[src/rtl/stack_push_seq_pkg.sv]
// Shared CPU definitions for the stack push sequencer:
// push-mode codes, FSM state encoding and processor-status bit indices.
package stack_push_seq_pkg;

    // Push types carried on the 3-bit mode input
    localparam logic [2:0] PUSH_PHA = 3'b000;
    localparam logic [2:0] PUSH_PHP = 3'b001;
    localparam logic [2:0] PUSH_JSR = 3'b010;
    localparam logic [2:0] PUSH_BRK = 3'b011;
    localparam logic [2:0] PUSH_IRQ = 3'b100;
    localparam logic [2:0] PUSH_NMI = 3'b101;

    // P register bit positions
    localparam int unsigned FLAG_B = 4;
    localparam int unsigned FLAG_U = 5;

    typedef enum logic [1:0] {
        ST_IDLE   = 2'd0,
        ST_PUSH_H = 2'd1,
        ST_PUSH_L = 2'd2,
        ST_PUSH_P = 2'd3
    } state_t;

    // Modes 110/111 are reserved and never start a sequence
    function automatic logic mode_valid(input logic [2:0] m);
        return m <= PUSH_NMI;
    endfunction

endpackage

[src/rtl/stack_push_seq_byte_sel.sv]
// push_byte_sel: combinational byte selector for the stack push sequencer.
// Ports:
//   state      in   current sequencer state
//   mode       in   latched push type
//   acc        in   latched accumulator
//   flags      in   latched processor status
//   pcl, pch   in   latched return-address bytes
//   data_write out  byte to place on the write bus (0 in IDLE)
module push_byte_sel
    import stack_push_seq_pkg::*;
#(
    parameter int unsigned DATA_W = 8
) (
    input  state_t              state,
    input  logic [2:0]          mode,
    input  logic [DATA_W-1:0]   acc,
    input  logic [DATA_W-1:0]   flags,
    input  logic [DATA_W-1:0]   pcl,
    input  logic [DATA_W-1:0]   pch,
    output logic [DATA_W-1:0]   data_write
);

    logic [DATA_W-1:0] p_byte;

    // Pushed P: U always set, B set only for software pushes (PHP/BRK)
    always_comb begin
        p_byte         = flags;
        p_byte[FLAG_U] = 1'b1;
        p_byte[FLAG_B] = (mode == PUSH_PHP) || (mode == PUSH_BRK);
    end

    always_comb begin
        data_write = '0;
        case (state)
            ST_PUSH_H: data_write = pch;
            ST_PUSH_L: data_write = pcl;
            ST_PUSH_P: data_write = (mode == PUSH_PHA) ? acc : p_byte;
            default:   data_write = '0;
        endcase
    end

endmodule

[src/rtl/stack_push_seq.sv]
// stack_push_seq: multi-cycle stack write sequencer for PHA/PHP/JSR/BRK/IRQ/NMI.
// Ports:
//   clk, rst_n          clock, synchronous active-low reset
//   start, mode         one-cycle request and push type (sampled in IDLE)
//   acc, flags, pcl,
//   pch, sp_in          operands, latched on an accepted start
//   rdy                 memory ready; low stalls the current byte
//   data_write, addr,
//   we                  stack write bus
//   sp_out              live stack pointer
//   busy, done          sequence active / final byte accepted (done follows rdy)
module stack_push_seq
    import stack_push_seq_pkg::*;
#(
    parameter int unsigned      DATA_W     = 8,
    parameter int unsigned      ADDR_W     = 16,
    parameter logic [DATA_W-1:0] STACK_PAGE = DATA_W'(1)
) (
    input  logic                clk,
    input  logic                rst_n,
    input  logic                start,
    input  logic [2:0]          mode,
    input  logic [DATA_W-1:0]   acc,
    input  logic [DATA_W-1:0]   flags,
    input  logic [DATA_W-1:0]   pcl,
    input  logic [DATA_W-1:0]   pch,
    input  logic [DATA_W-1:0]   sp_in,
    input  logic                rdy,
    output logic [DATA_W-1:0]   data_write,
    output logic [ADDR_W-1:0]   addr,
    output logic                we,
    output logic [DATA_W-1:0]   sp_out,
    output logic                busy,
    output logic                done
);

    state_t            state_q, state_d;
    logic [2:0]        mode_q;
    logic [DATA_W-1:0] acc_q, flags_q, pcl_q, pch_q, sp_q;
    logic              launch;
    logic              accept;

    assign launch = (state_q == ST_IDLE) && start && mode_valid(mode);

    // State register, operand latches and stack pointer
    always_ff @(posedge clk) begin
        if (!rst_n) begin
            state_q <= ST_IDLE;
            mode_q  <= '0;
            acc_q   <= '0;
            flags_q <= '0;
            pcl_q   <= '0;
            pch_q   <= '0;
            sp_q    <= '0;
        end else begin
            state_q <= state_d;
            if (launch) begin
                mode_q  <= mode;
                acc_q   <= acc;
                flags_q <= flags;
                pcl_q   <= pcl;
                pch_q   <= pch;
                sp_q    <= sp_in;
            end else if (accept) begin
                sp_q <= sp_q - DATA_W'(1);
            end
        end
    end

    // Next-state and write-control decode
    always_comb begin
        state_d = state_q;
        we      = 1'b0;
        busy    = 1'b0;
        accept  = 1'b0;
        done    = 1'b0;
        case (state_q)
            ST_IDLE: begin
                if (launch) begin
                    state_d = ((mode == PUSH_PHA) || (mode == PUSH_PHP)) ? ST_PUSH_P : ST_PUSH_H;
                end
            end
            ST_PUSH_H: begin
                we     = 1'b1;
                busy   = 1'b1;
                accept = rdy;
                if (rdy) state_d = ST_PUSH_L;
            end
            ST_PUSH_L: begin
                we     = 1'b1;
                busy   = 1'b1;
                accept = rdy;
                // JSR ends after the low return-address byte
                if (rdy) begin
                    if (mode_q == PUSH_JSR) begin
                        state_d = ST_IDLE;
                        done    = 1'b1;
                    end else begin
                        state_d = ST_PUSH_P;
                    end
                end
            end
            ST_PUSH_P: begin
                we     = 1'b1;
                busy   = 1'b1;
                accept = rdy;
                if (rdy) begin
                    state_d = ST_IDLE;
                    done    = 1'b1;
                end
            end
            default: state_d = ST_IDLE;
        endcase
    end

    push_byte_sel #(
        .DATA_W (DATA_W)
    ) u_byte_sel (
        .state      (state_q),
        .mode       (mode_q),
        .acc        (acc_q),
        .flags      (flags_q),
        .pcl        (pcl_q),
        .pch        (pch_q),
        .data_write (data_write)
    );

    assign addr   = ADDR_W'({STACK_PAGE, sp_q});
    assign sp_out = sp_q;

endmodule

[config.mk]
export PLATFORM = ihp-sg13g2
export DESIGN_NAME = stack_push_seq
export DESIGN_NICKNAME = d
export VERILOG_FILES = /design/src/rtl/stack_push_seq_pkg.sv /design/src/rtl/stack_push_seq_byte_sel.sv /design/src/rtl/stack_push_seq.sv
export SDC_FILE = /design/constraint.sdc
export NUM_CORES = 1
export LEC_CHECK = 0
export ABC_CLOCK_PERIOD_IN_PS = 1320
export BUFFER_PORTS_ARGS = -buffer_cell sg13g2_buf_2
export CAP_MARGIN = 20
export CORE_MARGIN = 20
export CORE_UTILIZATION = 31
export CTS_BUF_LIST = sg13g2_buf_16
export DETAILED_ROUTE_END_ITERATION = 6
export GPL_ROUTABILITY_DRIVEN = 0
export SYNTH_ARGS = -nofsm -noshare
export SYNTH_HDL_FRONTEND = slang
export SYNTH_SLANG_ARGS = --single-unit
[constraint.sdc]
create_clock -name clk -period 1.32 [get_ports clk]
set_input_delay 0.066 -clock clk [delete_from_list [all_inputs] [get_ports clk]]
set_output_delay 0.066 -clock clk [all_outputs]
set_load 0.02 [all_outputs]
==> results.cfg, run 1 <==
[timing]
drv_slew = 0
setup_viol = 0
relSlewSlack_pct = 91.0
tns_ns = 0
rsz0062_at_grt = no
fanout_violations = 0
hold_viol = 0
fin_crit_sh_pct = 90.1
fin_skew_ns = 0.00253
max_freq_mhz = 841
worst_pin_slew_ns = 0.226
fin_crit_ns = 1.19
finalWorstSetupSlack_ns = 0.131

[routing]
wl_mm = 9.35
dr.pass1.iters = 4
vias = 2072
wl_per_cell_um = 23.0
wl_metal4_um = 135
routed-wl-metal3_mm = 3.93
drt_iter0_drc = 116
route.detailed.drc = 0
maxUsedRoutingLayer = Metal5
routed_via_density = 5.10
ant_nets = 0
metal2_length_mm = 5.25

[power_and_ir_drop]
p_per_area_nw_per_um2 = 708
cellLeakagePower_nw = 470
ir_worst_vdd_v = 0.00670

[synth]
synth_area_leader_cell = dfrbpq_1
ys.flop_type = dfrbpq_1
synth_xor_area_share_pct = 0.696
avgSynthCellArea_um2 = 15.1
synth_comb_area_leader = simple AND/OR/NAND/NOR gates
synth_compound_area_share_pct = 15.9
yosysWarnings = 1
netlist_area_um2 = 4170
synth-seq-cells = 43
synth.distinct_cells = 28
synth_mux_area_share_pct = 2.61
ys_seq_area_share_pct = 50.5
syn_inst = 277
yosys.area_share.simple_pct = 22.9
synthTopCellsByArea = dfrbpq_1, nand2_1, a21oi_1, buf_1, o21ai_1
synth_top_cell_area_share_pct = 50.5

[die]
die_area_um2 = 24300
coreArea_um2 = 12700
dieHeight_um = 156
start_util_pct = 32.9
die_w_um = 156
placementRows = 29
io_pins = 82
n_tap_cell = 0

[placement]
pre_cts_slack_ns = 0.200
place_hpwl_mm = 7.52
portBuffers = 71

[critical_path]
crit_type = register to primary output
cp_slowest_stage_delay_ns = 0.22
cp.arrival_ns = 1.12
crit_chain = buf_1 -> buf_2 -> buf_2 -> o21ai_1 -> o21ai_1 -> buf_2
crit_top_cell = buf_2
start_kind = register
cp.required_ns = 1.25
cp_max_fo = 8
endpoint_kind = primary output
critPathTopFamily = buffers and inverters
slowest_stage = dfrbpq_1
path_buf_inv = 4

[clocking]
clk_latency_ns = 0.16
hold_buffers = 0
cts_tree = built
numClockSinks = 43
clk_path_buf_depth = 2
htree_levels = 3
cts_buffers = 9
clockRootBuffer = buf_16
path_clk_slew_ns = 0.02

[final_layout]
final_common_cell = buf_2
mostFrequentLayoutCells = buf_2, nand2_1, a21oi_1, tiehi, dfrbpq_1
drive_gt1_share_pct = 21.9
final_util_pct = 44.0
n_antenna_cell = 0
nNetsFinal = 450
fill_cells = 796
multi_input_area_um2 = 1750
regArea_um2 = 2110
area_delta_synth_final_pct = 33.8

[job]
cap_violations = 0

[run_status]
status = finished clean

[global_route]
grt_remaining_overflow = 0
grt_use_total_pct = 5.46
grt_pass1_vias = 2237
grt_max_degree = 9
grt_antenna_before_repair = 0
grt_pass1_wl_mm = 14.3

[min_path]
min_path_type = primary input to register
==> tightest hold or removal path: stages <==
cell,delay [ns]
buf_2,0.06
nand2_1,0.03
a21oi_1,0.04
==> area by class of cell <==
class	instances	share of cell area, %
clock buffer	9	7.32
timing repair buffer	101	16.0
clock inverter	5	0.488
sequential	43	37.8
tie	51	6.64
multi-input combinational	194	31.5
inverter	3	0.293
==> Yosys cell counts (3+ instances only) <==
| library cell | number |
|---|---|
| a21oi_1 | 44 |
| and2_1 | 3 |
| buf_1 | 30 |
| buf_2 | 4 |
| dfrbpq_1 | 43 |
| inv_1 | 3 |
| mux2_1 | 6 |
| nand2_1 | 68 |
| nand3_1 | 11 |
| nor2_1 | 4 |
| nor2b_1 | 11 |
| nor3_1 | 6 |
| o21ai_1 | 23 |
==> sequential cells by signal, indices dropped and copies added (netlist names) <==
name     count
acc_q        8
flags_q      6
mode_q       3
pcl_q        8
sp_out       8
state_q      2
pch_q        8
==> metrics by stage <==
stage	total power, W	std cells	area (um2)	hold WS, ns
2_1_floorplan	0.00232	326	4530	0.153
3_3_place_gp	0.00251	391	5110	0.240
3_5_place_dp	0.00252	391	5110	0.239
4_1_cts	0.00397	405	5550	0.0558
5_1_grt	0.00410	406	5580	0.0619
6_report	0.00395	406	5580	0.0739
==> per-layer routing <==
metal   up-vias  track usage [%]
Metal1     1152                -
Metal2      890             14.2
Metal3       28             8.23
Metal4        2           0.0951
Metal5        -                0
==> path summary, 6_finish.rpt <==
kind	from	endpoint	slack, ns	cells past startpoint
worst min-delay path	acc[1]	acc_q[1]	0.07	3
worst max register to register	state_q[0]	pch_q[1]	0.19	6
worst max-delay path	state_q[1]	data_write[7]	0.13	6
worst min register to register	acc_q[2]	acc_q[2]	0.29	2
==> power breakdown <==
| group | switching (W) | total [W] | internal (W) |
|---|---|---|---|
| clock network | 0.000428 | 0.00143 | 0.00100 |
| logic | 0.000317 | 0.000549 | 0.000232 |
| registers | 0.0000546 | 0.00197 | 0.00191 |
| total | 0.000800 | 0.00395 | 0.00315 |
==> logic make-up after synthesis <==
kind of cell              after synthesis
other                                   2
buffers and inverters                  38
DFF                                    43
and+or+nand+nor                       115
xor gates and xnor gates                2
muxes                                   6
AOI/OAI and AO/OA                      71
==> what timing repair did <==
action,CTS,global route
endpoints found under the setup margin,0,7
resized for setup,0,2
setup buffers,0,1
Note: power is estimated with default switching activity, not from simulation.
==> run 2, diff against run 1 <==
--- a/config.mk
+++ b/config.mk
@@ -8,5 +8,4 @@
 export ABC_CLOCK_PERIOD_IN_PS = 1320
 export BUFFER_PORTS_ARGS = -buffer_cell sg13g2_buf_2
-export CAP_MARGIN = 20
 export CORE_MARGIN = 20
 export CORE_UTILIZATION = 31
==> constraint.sdc (replaced) <==
create_clock -name clk -period 1.32 [get_ports clk]
set_input_delay 0.132 -clock clk [delete_from_list [all_inputs] [get_ports clk]]
set_output_delay 0.132 -clock clk [all_outputs]
set_load 0.02 [all_outputs]
==> results.cfg, run 2 (same netlist as run 1, synthesis figures left out) <==
[routing]
metal2_length_mm = 5.56
drt_iter0_drc = 94
wl_metal4_um = 74
routed_via_density = 5.13
vias = 2071
dr.pass1.iters = 4
wl_mm = 9.47
wl_per_cell_um = 23.4
ant_nets = 0
route.detailed.drc = 0
routed-wl-metal3_mm = 3.84

[final_layout]
nNetsFinal = 448
drive_gt1_share_pct = 22.8
postLayoutCellArea_um2 = 5550
area_delta_synth_final_pct = 33.2
n_antenna_cell = 0
final_common_cell = buf_2
mostFrequentLayoutCells = buf_2, nand2_1, a21oi_1, tiehi, dfrbpq_1

[placement]
placed_area_um2 = 5110
portBuffers = 71
place_hpwl_mm = 7.69

[critical_path]
endpoint_kind = primary output
critPathTopFamily = buffers and inverters
path_buf_inv = 2
cp_max_fo = 7
crit_chain = nor3_2 -> buf_4 -> mux2_1 -> nor2b_1 -> o21ai_1 -> buf_2
cp_slowest_stage_delay_ns = 0.21
start_kind = register
slowest_stage = dfrbpq_1
crit_type = register to primary output
cp.arrival_ns = 1.09
cp.required_ns = 1.19

[power_and_ir_drop]
p_total_w = 0.00393
clockPowerShare_pct = 36.1
ir_worst_vdd_v = 0.00745
swShare_pct = 20.2
p_comb_share_pct = 13.8
p_per_area_nw_per_um2 = 708
cellLeakagePower_nw = 469
p_int_w = 0.00314
p_sw_w = 0.000794
power.share.sequential_pct = 50.1

[die]
placementRows = 29
dieHeight_um = 156
coreArea_um2 = 12700
start_util_pct = 32.9
n_tap_cell = 0
io_pins = 82
die_area_um2 = 24300
die_w_um = 156

[timing]
rsz0062_at_grt = no
tns_ns = 0
hold_viol = 0
max_freq_mhz = 816
fin_crit_sh_pct = 92.9
fin_skew_ns = 0.00220
worst_pin_slew_ns = 0.231
setup_viol = 0
fanout_violations = 0
relSlewSlack_pct = 90.8
drv_slew = 0
fin_crit_ns = 1.23

[clocking]
clockRootBuffer = buf_16
hold_buffers = 0
cts_tree = built
htree_levels = 3
clk_path_buf_depth = 2
path_clk_slew_ns = 0.02
numClockSinks = 43
cts_buffers = 9
clk_latency_ns = 0.16

[run_status]
status = finished clean

[global_route]
grt_pass1_vias = 2195
grt_antenna_before_repair = 0
grt_max_degree = 9
grt_remaining_overflow = 0
grt_use_total_pct = 5.49
grt_pass1_wl_mm = 14.6

[min_path]
min_path_type = primary input to register

[job]
cap_violations = 0
==> run 2: cell types whose count changed in the layout (fill, tap and decap cells not counted) <==
cell	before	now
buf_1	23	19
buf_2	76	79
buf_8	1	0
dfrbpq_1	43	42
dfrbpq_2	0	1
==> run 2: tightest hold or removal path, stage by stage <==
cell	delay, ns
buf_2	0.06
nand2_1	0.03
a21oi_1	0.05
==> run 2: metal layers <==
| metal | global-route usage (%) | vias to the layer above | share of wire [%] |
|---|---|---|---|
| Metal1 | - | 1151 | - |
| Metal2 | 14.7 | 902 | 59 |
| Metal4 | 0 | 0 | 0.78 |
| Metal3 | 8.04 | 18 | 41 |
| Metal5 | 0 | - | 0 |
==> run 2: cell type report <==
class,count,area [um2]
Clock buffer,9,408
Clock inverter,5,27.2
Fill cell,812,7130
Inverter,3,16.3
Multi-Input combinational cell,194,1750
Sequential cell,43,2110
Tie cell,51,370
Timing Repair Buffer,99,869
==> run 2: power groups by stage <==
stage / Sequential, W / Combinational, W / Clock [W]
3_5_place_dp: 0.00198 / 0.000540 / 0
4_1_cts: 0.00197 / 0.000542 / 0.00146
6_report: 0.00197 / 0.000542 / 0.00142
3_3_place_gp: 0.00198 / 0.000531 / 0
5_1_grt: 0.00198 / 0.000601 / 0.00151
2_1_floorplan: 0.00199 / 0.000338 / 0
==> run 2: worst paths after layout <==
path | startpoint | to | slack (ns) | depth (start not counted)
setup / recovery | mode_q[1] | data_write[2] | 0.09 | 6
setup reg to reg | state_q[0] | state_q[0] | 0.12 | 6
hold reg to reg | pcl_q[2] | pcl_q[2] | 0.29 | 2
hold / removal | acc[4] | acc_q[4] | 0.14 | 3
==> run 2: timing repair <==
item	4_1_cts	5_1_grt
setup buffers	0	0
endpoints found under the setup margin	0	5
gates resized for setup	0	4
==> run 2: stage by stage <==
stage	worst slack, ns	hold WS, ns	utilization [%]	instances
finish	0.0940	0.139	43.8	404
global route	0.0149	0.125	43.8	404
CTS	0.0195	0.126	43.7	404
detailed placement	0.138	0.287	40.3	390
global placement	0.187	0.286	40.3	390
floorplan	0.334	0.219	-	326
==> run 3, diff against run 2 <==
ABC_AREA = 1   (was default)
==> results.cfg, run 3 <==
[synth]
ys_seq_area_share_pct = 50.2
synth-seq-cells = 43
netlist_area_um2 = 4190
synth_top_cells_by_count = a21oi_1, inv_1, o21ai_1
avgSynthCellArea_um2 = 14.0
synth_top_cell_area_share_pct = 50.2
synth.distinct_cells = 23
synth_most_common_cell = a21oi_1
yosysWarnings = 1
synthTopCellsByArea = dfrbpq_1, a21oi_1, o21ai_1, inv_1, nand2_1
synth_area_leader_cell = dfrbpq_1
syn_inst = 300
ys.flop_type = dfrbpq_1

[timing]
finalWorstSetupSlack_ns = 0.123
hold_viol = 0
rsz0062_at_grt = no
fin_crit_sh_pct = 90.7
relSlewSlack_pct = 92.3
worst_pin_slew_ns = 0.193
fanout_violations = 0
fin_crit_ns = 1.20
max_freq_mhz = 835
fin_skew_ns = 0.00183
tns_ns = 0
drv_slew = 0
setup_viol = 0

[critical_path]
start_kind = register
worstSetupStartpoint = state_q[1]
rr_worst_depth = 6
r2r_start = state_q[1]
cp_max_fo = 6
critPathTopFamily = simple AND/OR/NAND/NOR gates
slowest_stage = dfrbpq_1
cp.required_ns = 1.19
cp_slowest_stage_delay_ns = 0.23
crit_chain = nor2b_1 -> buf_1 -> nand2_1 -> nand3_1 -> buf_2
cp_num_cells = 5
crit_type = register to primary output
cp.arrival_ns = 1.06
path_buf_inv = 2
endpoint_kind = primary output

[final_layout]
nNetsFinal = 473
postLayoutCellArea_um2 = 5570
mostFrequentLayoutCells = buf_2, inv_1, a21oi_1
final_common_cell = buf_2
area_delta_synth_final_pct = 32.9
n_antenna_cell = 0
drive_gt1_share_pct = 21.7

[power_and_ir_drop]
cellLeakagePower_nw = 496
p_per_area_nw_per_um2 = 814
ir_worst_vdd_v = 0.00776

[die]
placementRows = 30
io_pins = 82
dieHeight_um = 156
die_w_um = 156
coreArea_um2 = 13100
die_area_um2 = 24400
n_tap_cell = 0
start_util_pct = 32.0

[global_route]
grt_pass1_vias = 2245
grt_remaining_overflow = 0
grt_use_total_pct = 5.35
grt_pass1_wl_mm = 14.2
grt_max_degree = 9
grt_antenna_before_repair = 0

[routing]
vias = 2129
dr.pass1.iters = 4
wl_per_cell_um = 21.9
drt_iter0_drc = 82
ant_nets = 0
routed_via_density = 4.96
route.detailed.drc = 0
wl_mm = 9.38

[clocking]
cts_buffers = 9
cts_tree = built
clk_latency_ns = 0.16
htree_levels = 3
hold_buffers = 0
clockRootBuffer = buf_16
clk_path_buf_depth = 2
numClockSinks = 43
path_clk_slew_ns = 0.02

[placement]
placed_area_um2 = 5130
pre_cts_slack_ns = 0.143
portBuffers = 71
place_hpwl_mm = 7.64

[min_path]
holdPathStages = 3
min_from = pcl[7]
min_path_type = primary input to register

[job]
cap_violations = 0

[run_status]
status = finished clean
run 3: cell count changes after synthesis, sizes merged, moves of 3 or more:
cell	before	now
nor3	7	2
nor2	4	15
inv	3	51
nand3	11	15
buf	35	30
mux2	6	0
a22oi	0	3
nand2	68	30
a21oi	44	50
o21ai	23	49
nor2b	11	3
run 3: routing by layer:
metal   part of all wire [%]  wire length [um]  track usage [%]  vias to the layer above
Metal1                     -                 -                -                     1196
Metal3                    42              3920             7.93                       16
Metal4                  0.91                85                0                        0
Metal2                    57              5370             14.2                      917
Metal5                     0                 0                0                        -
run 3: layout make-up:
cell class / count / area [um2]
Sequential cell: 43 / 2110
Tie cell: 51 / 370
Clock inverter: 5 / 27.2
Clock buffer: 9 / 408
Inverter: 51 / 285
Fill cell: 852 / 7550
Multi-Input combinational cell: 174 / 1540
Timing Repair Buffer: 96 / 831
run 3: kinds of logic after synthesis:
logic type             after synthesis  share of synthesized area (%)
AOI/OAI and AO/OA                  102                           22.2
buffers and inverters               81                           12.8
and+or+nand+nor                     72                           14.5
DFF                                 43                           50.2
other                                2                          0.346
run 3: repair_timing:
action                                  4_1_cts  5_1_grt
setup buffers                                 0        0
endpoints found under the setup margin        0        5
gates resized for setup                       0        2
run 3: metrics by stage:
| stage | std cells | util, % | total power [W] | hold slack [ns] |
|---|---|---|---|---|
| 2_1_floorplan | 349 | - | 0.00280 | 0.259 |
| 3_3_place_gp | 415 | 39.1 | 0.00310 | 0.275 |
| 3_5_place_dp | 415 | 39.1 | 0.00312 | 0.279 |
| 4_1_cts | 429 | 42.4 | 0.00456 | 0.161 |
| 5_1_grt | 429 | 42.5 | 0.00474 | 0.164 |
| 6_report | 429 | 42.5 | 0.00453 | 0.179 |
run 3: worst register-to-register path, stage by stage, from the launching register on:
cell      delay (ns)
dfrbpq_1        0.21
nor2_2          0.14
nand2_2         0.17
buf_1           0.16
buf_1           0.16
o21ai_1         0.12
a21oi_1         0.06
run 3: where the power goes:
group          switching [W]  internal [W]
Sequential         0.0000969       0.00207
Combinational       0.000595      0.000337
Clock               0.000429       0.00100
Total                0.00112       0.00341
run 3: path summary, 6_finish.rpt:
kind,endpoint,slack (ns)
worst max-delay path,data_write[5],0.12
worst min-delay path,pcl_q[7],0.18
worst max register to register,pch_q[5],0.17
worst min register to register,pch_q[4],0.28
